`config.mk`:
```
export PLATFORM = asap7
export DESIGN_NAME = clock_divider_bank
export DESIGN_NICKNAME = d
export VERILOG_FILES = /design/src/rtl/clock_divider_pkg.sv /design/src/rtl/clock_divider_ch.sv /design/src/rtl/clock_divider_bank.sv
export SDC_FILE = /design/constraint.sdc
export NUM_CORES = 1
export LEC_CHECK = 0
export ABC_AREA = 0
export BUFFER_PORTS_ARGS = -buffer_cell BUFx4_ASAP7_75t_R
export CORE_MARGIN = 1
export CORE_UTILIZATION = 30
export CORNER = TC
export CTS_CLUSTER_DIAMETER = 25
export DETAILED_ROUTE_END_ITERATION = 10
export SLEW_MARGIN = 0
export SYNTH_ARGS = -nofsm -noshare
export SYNTH_HDL_FRONTEND = slang
export SYNTH_SLANG_ARGS = --single-unit
```
`constraint.sdc`:
```
# times in ps, capacitances in fF
create_clock -name clk -period 610 [get_ports clk]
set_clock_uncertainty 10 [all_clocks]
set_input_delay 61 -clock clk [delete_from_list [all_inputs] [get_ports clk]]
set_output_delay 61 -clock clk [all_outputs]
set_load 5 [all_outputs]
```
`src/rtl/clock_divider_pkg.sv`:
```
// clock_divider_pkg
//   Shared constants and types for the clock divider bank.
//   - CDB_* constants: default parameter values for the bank and its channels.
//   - speed_ev_e: decoded speed event, produced by a fixed-priority encoder.
//   - encode_event(): priority encoder, reset > up > down.
package clock_divider_pkg;

  localparam int unsigned CDB_WIDTH        = 32;
  localparam int unsigned CDB_NUM_CH       = 2;
  localparam int unsigned CDB_DEFAULT_HALF = 1216;
  localparam int unsigned CDB_STEP         = 100;
  localparam int unsigned CDB_MIN_HALF     = 16;
  localparam int unsigned CDB_MAX_HALF     = 100000;

  typedef enum logic [1:0] {
    EV_NONE,
    EV_RESET,
    EV_UP,
    EV_DOWN
  } speed_ev_e;

  // At most one period update per cycle; a reset request masks the others,
  // and speed-up masks speed-down.
  function automatic speed_ev_e encode_event(input logic reset_ev,
                                             input logic up_ev,
                                             input logic down_ev);
    speed_ev_e ev;
    ev = EV_NONE;
    if (reset_ev) begin
      ev = EV_RESET;
    end else if (up_ev) begin
      ev = EV_UP;
    end else if (down_ev) begin
      ev = EV_DOWN;
    end
    return ev;
  endfunction

endpackage

```
`src/rtl/clock_divider_ch.sv`:
```
// clock_divider_ch
//   One channel of the divider bank: a half-period counter producing a 50%
//   duty divided clock, a one-cycle toggle strobe, and a saturating pending
//   half-period register that is adopted only at toggle boundaries.
// Ports
//   clk               system clock, rising edge
//   reset_n           asynchronous active-low reset
//   enable            run; when low counter/outclk/active period hold
//   speed_up_event    shorten pending half period by STEP (saturates at MIN_HALF)
//   speed_down_event  lengthen pending half period by STEP (saturates at MAX_HALF)
//   speed_reset_event restore pending half period to DEFAULT_HALF
//   outclk            divided clock (registered)
//   tick              one-cycle pulse on the edge outclk toggles
//   half_period       pending half-period value
//   at_min, at_max    pending value sits on the lower / upper bound
module clock_divider_ch
  import clock_divider_pkg::*;
#(
  parameter int unsigned WIDTH        = CDB_WIDTH,
  parameter int unsigned DEFAULT_HALF = CDB_DEFAULT_HALF,
  parameter int unsigned STEP         = CDB_STEP,
  parameter int unsigned MIN_HALF     = CDB_MIN_HALF,
  parameter int unsigned MAX_HALF     = CDB_MAX_HALF
) (
  input  logic             clk,
  input  logic             reset_n,
  input  logic             enable,
  input  logic             speed_up_event,
  input  logic             speed_down_event,
  input  logic             speed_reset_event,
  output logic             outclk,
  output logic             tick,
  output logic [WIDTH-1:0] half_period,
  output logic             at_min,
  output logic             at_max
);

  // Parameter sanity; MIN_HALF >= 1 also guarantees tick never stays high
  // on consecutive cycles.
  generate
    if (!(MIN_HALF > 0 && MIN_HALF <= DEFAULT_HALF && DEFAULT_HALF <= MAX_HALF &&
          (WIDTH >= 32 || 64'(MAX_HALF) < (64'd1 << WIDTH)))) begin : g_bad_bounds
      $fatal(1, "clock_divider_ch: need 0 < MIN_HALF <= DEFAULT_HALF <= MAX_HALF < 2**WIDTH");
    end
    if (STEP == 0) begin : g_bad_step
      $fatal(1, "clock_divider_ch: STEP must be non-zero");
    end
  endgenerate

  localparam logic [WIDTH-1:0] DEFAULT_W = WIDTH'(DEFAULT_HALF);
  localparam logic [WIDTH-1:0] MIN_W     = WIDTH'(MIN_HALF);
  localparam logic [WIDTH-1:0] MAX_W     = WIDTH'(MAX_HALF);
  localparam logic [WIDTH-1:0] STEP_W    = WIDTH'(STEP);
  // One extra bit so the saturation compares cannot wrap.
  localparam logic [WIDTH:0]   MIN_EXT   = (WIDTH+1)'(MIN_HALF);
  localparam logic [WIDTH:0]   MAX_EXT   = (WIDTH+1)'(MAX_HALF);
  localparam logic [WIDTH:0]   STEP_EXT  = (WIDTH+1)'(STEP);

  logic [WIDTH-1:0] counter_reg, counter_next;
  logic [WIDTH-1:0] active_half_reg, active_half_next;
  logic [WIDTH-1:0] pending_half_reg, pending_half_next;
  logic             outclk_reg, outclk_next;
  logic             tick_reg, tick_next;

  speed_ev_e        ev;
  logic [WIDTH:0]   pending_ext;

  // Pending half-period update: events are accepted regardless of enable.
  always_comb begin
    ev                = encode_event(speed_reset_event, speed_up_event, speed_down_event);
    pending_ext       = {1'b0, pending_half_reg};
    pending_half_next = pending_half_reg;
    unique case (ev)
      EV_RESET: pending_half_next = DEFAULT_W;
      EV_UP: begin
        if (pending_ext < MIN_EXT + STEP_EXT) begin
          pending_half_next = MIN_W;
        end else begin
          pending_half_next = pending_half_reg - STEP_W;
        end
      end
      EV_DOWN: begin
        // Equivalent to pending > MAX - STEP, without underflow when STEP > MAX.
        if (pending_ext + STEP_EXT > MAX_EXT) begin
          pending_half_next = MAX_W;
        end else begin
          pending_half_next = pending_half_reg + STEP_W;
        end
      end
      default: pending_half_next = pending_half_reg;
    endcase
  end

  // Counter and toggle. The active period is only replaced on the boundary
  // cycle, so the half in progress always completes at its original length.
  // An event landing on the boundary cycle is not yet in pending_half_reg,
  // so it takes effect one half later.
  always_comb begin
    counter_next     = counter_reg;
    active_half_next = active_half_reg;
    outclk_next      = outclk_reg;
    tick_next        = 1'b0;
    if (enable) begin
      if (counter_reg == active_half_reg) begin
        counter_next     = '0;
        outclk_next      = ~outclk_reg;
        tick_next        = 1'b1;
        active_half_next = pending_half_reg;
      end else begin
        counter_next = counter_reg + 1'b1;
      end
    end
  end

  always_ff @(posedge clk or negedge reset_n) begin
    if (!reset_n) begin
      counter_reg      <= '0;
      active_half_reg  <= DEFAULT_W;
      pending_half_reg <= DEFAULT_W;
      outclk_reg       <= 1'b0;
      tick_reg         <= 1'b0;
    end else begin
      counter_reg      <= counter_next;
      active_half_reg  <= active_half_next;
      pending_half_reg <= pending_half_next;
      outclk_reg       <= outclk_next;
      tick_reg         <= tick_next;
    end
  end

  assign outclk      = outclk_reg;
  assign tick        = tick_reg;
  assign half_period = pending_half_reg;
  assign at_min      = (pending_half_reg == MIN_W);
  assign at_max      = (pending_half_reg == MAX_W);

endmodule

```
`src/rtl/clock_divider_bank.sv`:
```
// clock_divider_bank
//   NUM_CH independent divided-clock channels, each with its own enable and
//   speed-up / speed-down / speed-reset controls.
// Ports
//   clk, reset_n       system clock; asynchronous active-low reset
//   enable[i]          channel i run
//   speed_*_event[i]   channel i period controls (one-cycle pulses)
//   outclk[i], tick[i] channel i divided clock and toggle strobe
//   half_period        channel i pending half period at [i*WIDTH +: WIDTH]
//   at_min[i], at_max[i] channel i pending value on the lower / upper bound
module clock_divider_bank
  import clock_divider_pkg::*;
#(
  parameter int unsigned WIDTH        = CDB_WIDTH,
  parameter int unsigned NUM_CH       = CDB_NUM_CH,
  parameter int unsigned DEFAULT_HALF = CDB_DEFAULT_HALF,
  parameter int unsigned STEP         = CDB_STEP,
  parameter int unsigned MIN_HALF     = CDB_MIN_HALF,
  parameter int unsigned MAX_HALF     = CDB_MAX_HALF
) (
  input  logic                    clk,
  input  logic                    reset_n,
  input  logic [NUM_CH-1:0]       enable,
  input  logic [NUM_CH-1:0]       speed_up_event,
  input  logic [NUM_CH-1:0]       speed_down_event,
  input  logic [NUM_CH-1:0]       speed_reset_event,
  output logic [NUM_CH-1:0]       outclk,
  output logic [NUM_CH-1:0]       tick,
  output logic [NUM_CH*WIDTH-1:0] half_period,
  output logic [NUM_CH-1:0]       at_min,
  output logic [NUM_CH-1:0]       at_max
);

  generate
    if (NUM_CH < 1) begin : g_bad_num_ch
      $fatal(1, "clock_divider_bank: NUM_CH must be at least 1");
    end

    for (genvar gi = 0; gi < NUM_CH; gi++) begin : g_ch
      clock_divider_ch #(
        .WIDTH       (WIDTH),
        .DEFAULT_HALF(DEFAULT_HALF),
        .STEP        (STEP),
        .MIN_HALF    (MIN_HALF),
        .MAX_HALF    (MAX_HALF)
      ) u_ch (
        .clk              (clk),
        .reset_n          (reset_n),
        .enable           (enable[gi]),
        .speed_up_event   (speed_up_event[gi]),
        .speed_down_event (speed_down_event[gi]),
        .speed_reset_event(speed_reset_event[gi]),
        .outclk           (outclk[gi]),
        .tick             (tick[gi]),
        .half_period      (half_period[gi*WIDTH +: WIDTH]),
        .at_min           (at_min[gi]),
        .at_max           (at_max[gi])
      );
    end
  endgenerate

endmodule

```
==> impl_metrics.ini, run 1 <==
[setup_path]
startpoint = g_ch[1].u_ch.half_period[5]
crit_path_end_kind = flop
criticalPathCategory = reg -> reg
start_kind = flop
critical_path_arrival_ps = 596
crit_fanout = 14
timing.rr.start = g_ch[1].u_ch.half_period[5]
crit_required_ps = 656

[clocking]
cts_buffers = 17
clkLatencyLatePin_ps = 84
cts.sinks = 188
cts_tree = built
clk_pin_slew_worst_paths_ps = 15
cts-resized-gates = 0
hold_buffers = 3
cts_max_path_buffers = 2
cts_setup_buffers = 0
cts-htree-levels = 4
root_buffer = BUFx8

[route]
m3_length_um = 1970
drc = 0
dr_wl_m4_um = 285
vias = 12733
drt_iter0_markers = 321
vias_per_cell = 7.52
top_layer = M5
m2_length_um = 1660
dr.pass1.iters = 4
ant_nets = 0
wl_um = 4010
routedWlPerCell_um = 2.37

[layout]
fillers = 2844
largest_reg_flops = 64
drive_gt1_frac = 0.319
antenna_cells = 0
nets = 1510
area_growth_pct = 12.9

[die]
die_w_um = 26.5
pin_count = 82
start_util = 0.304
core_um2 = 594
num_rows = 90
dieArea_um2 = 704
chipHeight_um = 26.5

[placement]
io_buffers = 77
dp_hpwl_um = 2980
gp_congestion = 0.575
dp_slack_ps = 76.0

[timing]
rsz0062_at_grt = no
maxClockFrequency_ghz = 1.82
tightest_slew_ps = 247
max_slew_margin = 0.228
layout_min_cycle_time_ps = 550
setup_tns_ps = 0
slew_viol_final = 0
finalSetupViolCount = 0
setup_ws_ps = 60.3
finalCritPeriodShare = 0.901
timing.final.hold_violations = 0

[yosys]
ys_ff_latch = 188
syn_area_um2 = 181
synth-seq-area-share = 0.395
ys.flop_type = DFFASRHQNx1
synth_cell_types = 41
synth-async-reset-ratio = 1.00
yosysWarnings = 1
synth_cells = 1292
synth.avg_cell_area_um2 = 0.140

[run_status]
outcome = completed

[job]
cap_viol_max_count = 0

[global_routing]
grt_pass1_vias = 11193
gr-usage-all-layers = 0.0694
gr-total-overflow = 0
grt_pass1_wl_um = 6210
grt_max_degree = 73

[hold_path]
min-delay-path-class = in -> reg
min-delay-start = enable[1]

[pwr]
leakagePower_nw = 164
p_per_area_nw_per_um2 = 6320
ir_drop_mv = 2.39
cell usage in the layout, fill, tap and decap left out, types with 4 or more instances in the layout:
master and count:
OAI21x1 41, AO21x1 49, BUFx6f 4, NOR2x1 41, NAND2x1 79, BUFx2 5, AOI22x1 10, BUFx16f 16
OR4x1 47, AOI21x1 22, AO22x1 4, XNOR2x2 80, OA21x2 99, INVx1 108, XOR2x2 43, OAI22x1 5
OR5x1 18, AOI211x1 5, BUFx4 76, AND5x1 17, AND4x1 31, AND3x1 67, AO221x1 10, DFFASRHQNx1 188
OR3x1 85, TIELOx1 4, AND2x2 70, INVx4 5, OR2x2 36, AOI221x1 4, TIEHIx1 188, OA211x2 13
BUFx3 14
worst paths after layout:
check / endpoint / slack (ps) / cells after the start
hold / removal: g_ch[1].u_ch.counter_reg[3] / 5 / 3
min in group asynchronous: g_ch[0].u_ch.half_period[30] / 17 / 3
max in group asynchronous: g_ch[1].u_ch.active_half_reg[10] / 394 / 4
hold reg to reg: g_ch[1].u_ch.active_half_reg[3] / 53 / 1
setup reg to reg: g_ch[1].u_ch.half_period[14] / 60 / 8
setup / recovery: g_ch[1].u_ch.half_period[14] / 60 / 8
cells in the mapped netlist, types with 10 or more instances:
library cell | number | area, um^2
INVx1 | 108 | 4.72
AND3x1 | 67 | 5.86
AO21x1 | 49 | 4.29
OA21x2 | 99 | 10.1
OAI21x1 | 41 | 4.78
OA211x2 | 13 | 1.52
XOR2x2 | 43 | 6.90
OR4x1 | 47 | 4.80
OR5x1 | 18 | 2.10
BUFx2 | 86 | 6.27
NOR2x1 | 41 | 3.59
AOI21x1 | 22 | 2.57
AND4x1 | 31 | 3.16
AO221x1 | 10 | 1.46
AND5x1 | 17 | 1.98
AOI22x1 | 10 | 1.46
BUFx3 | 10 | 0.875
AND2x2 | 70 | 6.12
DFFASRHQNx1 | 188 | 71.3
OR3x1 | 85 | 7.44
NAND2x1 | 79 | 6.91
OR2x2 | 36 | 3.15
XNOR2x2 | 80 | 12.8
cells by family (layout without fill, tap and decap cells):
kind of cell,Yosys count,after routing,share of synthesized area
compound gates,274,274,0.172
simple gates,495,495,0.253
buf+inv,209,240,0.0694
other cells,2,192,0.000484
flops,188,188,0.395
xor+xnor,124,124,0.110
cell type report:
class                      count  area (um^2)  share of cell area
multi-input combinational    893         96.7               0.474
sequential                   188         71.3               0.349
timing repair buffer         100         10.2              0.0499
inverter                     108         4.72              0.0232
clock inverter                12         1.71             0.00836
clock buffer                  20         5.76              0.0282
tie                          192         8.40              0.0412
tap                          180         5.25              0.0257
layer usage:
| layer | global-route usage | up-vias |
|---|---|---|
| M5 | 0.0161 | 0 |
| M7 | 0 | - |
| M1 | - | 4671 |
| M2 | 0.170 | 7328 |
| M4 | 0.0176 | 103 |
| M6 | 0 | 0 |
| M3 | 0.135 | 631 |
worst max-delay path: stages (launching register included):
cell and delay (ps):
DFFASRHQNx1 92, OA31x2 55, AO21x2 47, OR4x1 73, OA21x2 38, OR4x1 35
OR5x1 95, OR4x1 54, AOI22x1 16
per-stage QoR:
step           cell area (um^2)  utilization  power (W)  hold slack [ps]  cells
2_1_floorplan               189            -   0.000833             24.3   1482
4_1_cts                     204        0.343    0.00129             1.86   1692
6_report                    204        0.343    0.00129             4.92   1693
3_5_place_dp                196        0.330   0.000915             53.0   1657
3_3_place_gp                196        0.330   0.000912             50.5   1657
5_1_grt                     204        0.343    0.00133             1.81   1693
power by group:
group | leakage (nW) | switching (W) | internal [W]
Sequential | 32.9 | 0.0000893 | 0.000349
Combinational | 120 | 0.000240 | 0.000233
Clock | 10.6 | 0.000166 | 0.000212
Total | 164 | 0.000495 | 0.000794
Power figures use the tool's default switching activity.
==> run 2: changes to the inputs <==
--- a/config.mk
+++ b/config.mk
@@ -10,6 +10,7 @@
 export CORE_MARGIN = 1
 export CORE_UTILIZATION = 30
 export CORNER = TC
+export CTS_BUF_LIST = BUFx4_ASAP7_75t_R BUFx8_ASAP7_75t_R BUFx16f_ASAP7_75t_R
 export CTS_CLUSTER_DIAMETER = 25
 export DETAILED_ROUTE_END_ITERATION = 10
 export SLEW_MARGIN = 0
==> constraint.sdc (replaced) <==
# times in ps, capacitances in fF
create_clock -name clk -period 570 [get_ports clk]
set_clock_uncertainty 10 [all_clocks]
set_input_delay 57 -clock clk [delete_from_list [all_inputs] [get_ports clk]]
set_output_delay 57 -clock clk [all_outputs]
set_load 5 [all_outputs]
==> run 2 against run 1 <==
Against the previous run:
- worst hold slack improved by 3.7 ps
- count of clock-buffer cells in the layout decreased by 1
- combinational power increased by 11%
- sequential cell count unchanged
- clock power increased by 6.3%
- die area unchanged
- design area increased by 0.56%
- fmax increased by 4.8%
- global-route usage about the same
- non-clock buffer count increased by 12
- worst setup slack got worse by 15 ps
- first-iteration DRC count decreased by 12%
- critical path type unchanged
- critical endpoint unchanged
==> impl_metrics.ini, run 2 (synthesis gave the netlist of run 1 again) <==
[route]
drt_iter0_markers = 283
m3_length_um = 1960
ant_nets = 0
dr_wl_m4_um = 312
dr.pass1.iters = 4
drc = 0
routedWlPerCell_um = 2.36
wl_um = 4020
m2_length_um = 1640
vias = 12898
top_layer = M5
vias_per_cell = 7.56

[die]
dieArea_um2 = 704
start_util = 0.304
num_rows = 90
die_w_um = 26.5
core_um2 = 594
chipHeight_um = 26.5
pin_count = 82

[clocking]
cts_buffers = 17
cts_tree = built
cts-resized-gates = 0
cts_max_path_buffers = 2
clk_pin_slew_worst_paths_ps = 15
cts-htree-levels = 4
root_buffer = BUFx8
clkLatencyLatePin_ps = 87
hold_buffers = 5
cts_setup_buffers = 0
cts.sinks = 188

[timing]
layout_min_cycle_time_ps = 524
max_slew_margin = 0.339
rsz0062_at_grt = no
tightest_slew_ps = 211
setup_tns_ps = 0
finalSetupViolCount = 0
slew_viol_final = 0
maxClockFrequency_ghz = 1.91
timing.final.hold_violations = 0
finalCritPeriodShare = 0.920

[global_routing]
gr-usage-all-layers = 0.0698
grt_max_degree = 72
grt_pass1_wl_um = 6210
grt_pass1_vias = 11274
gr-total-overflow = 0

[job]
cap_viol_max_count = 0

[placement]
io_buffers = 77
placed_area_um2 = 197
dp_hpwl_um = 2990
gp_congestion = 0.585

[layout]
antenna_cells = 0
design_area_um2 = 205
nets = 1522
area_growth_pct = 13.6
drive_gt1_frac = 0.324
largest_reg_flops = 64
final_cell_mix = DFFASRHQNx1, TIEHIx1, INVx1, OA21x2, OR3x1

[setup_path]
crit_required_ps = 616
start_kind = flop
worst_r2r_path_depth = 8
r2r_slack_ps = 46
rr_endpoint = g_ch[1].u_ch.half_period[14]
timing.rr.start = g_ch[1].u_ch.half_period[4]
critical_path_arrival_ps = 570
crit_fanout = 14
criticalPathCategory = reg -> reg
crit_path_end_kind = flop

[pwr]
ir_drop_mv = 1.87
p_per_area_nw_per_um2 = 6740
leakagePower_nw = 165

[hold_path]
min-delay-path-class = in -> async

[run_status]
outcome = completed
[run 2: changes by cell type in the layout (fill, tap and decap cells not counted), sizes merged]
cell,previous run,this run
BUF,120,131
INV,118,117
CKINVDC,2,4
[run 2: how the worst max path moves through the flow]
stage | from | endpoint | depth (start not counted)
2_1_floorplan | g_ch[1].u_ch.counter_reg[0] | g_ch[1].u_ch.counter_reg[31] | 9
5_1_grt | g_ch[1].u_ch.half_period[4] | g_ch[1].u_ch.half_period[14] | 8
4_1_cts | g_ch[1].u_ch.half_period[4] | g_ch[1].u_ch.half_period[14] | 8
3_3_place_gp | g_ch[1].u_ch.half_period[4] | g_ch[1].u_ch.half_period[7] | 8
3_5_place_dp | g_ch[1].u_ch.half_period[4] | g_ch[1].u_ch.half_period[7] | 8
6_report | g_ch[1].u_ch.half_period[4] | g_ch[1].u_ch.half_period[14] | 8
[run 2: worst max-delay path, stage by stage (launching register included)]
cell         delay, ps
DFFASRHQNx1         81
OA31x2              41
AO21x2              47
OR4x1               73
OA21x2              38
OR4x1               36
OR5x1               93
OR4x1               54
AOI22x1             16
[run 2: power by group]
part | total, W | leakage (nW) | switching [W] | internal, W
clock | 0.000402 | 10.5 | 0.000178 | 0.000224
combinational | 0.000524 | 121 | 0.000268 | 0.000256
sequential | 0.000458 | 32.9 | 0.0000849 | 0.000373
total | 0.00138 | 165 | 0.000531 | 0.000852
[run 2: layout make-up]
cell class | count | area (um^2)
fill | 2771 | 389
multi-input combinational | 893 | 96.7
sequential | 188 | 71.3
timing repair buffer | 112 | 11.0
tie | 192 | 8.40
clock buffer | 19 | 5.66
tap | 180 | 5.25
inverter | 108 | 4.72
clock inverter | 13 | 2.16
[run 2: layer usage]
metal	track usage	vias to the layer above
M7	0	-
M6	0	0
M5	0.0174	0
M4	0.0207	114
M3	0.134	663
M2	0.169	7426
M1	-	4695
[run 2: through the flow]
stage | power (W) | utilization | hold slack [ps] | cells | worst slack, ps
2_1_floorplan | 0.000892 | - | 20.3 | 1482 | 97.7
3_3_place_gp | 0.000983 | 0.331 | 51.4 | 1668 | 62.3
3_5_place_dp | 0.000986 | 0.331 | 51.8 | 1668 | 57.9
4_1_cts | 0.00139 | 0.345 | 2.52 | 1705 | 54.4
5_1_grt | 0.00143 | 0.345 | 3.06 | 1705 | 37.2
6_report | 0.00138 | 0.345 | 8.60 | 1705 | 45.6
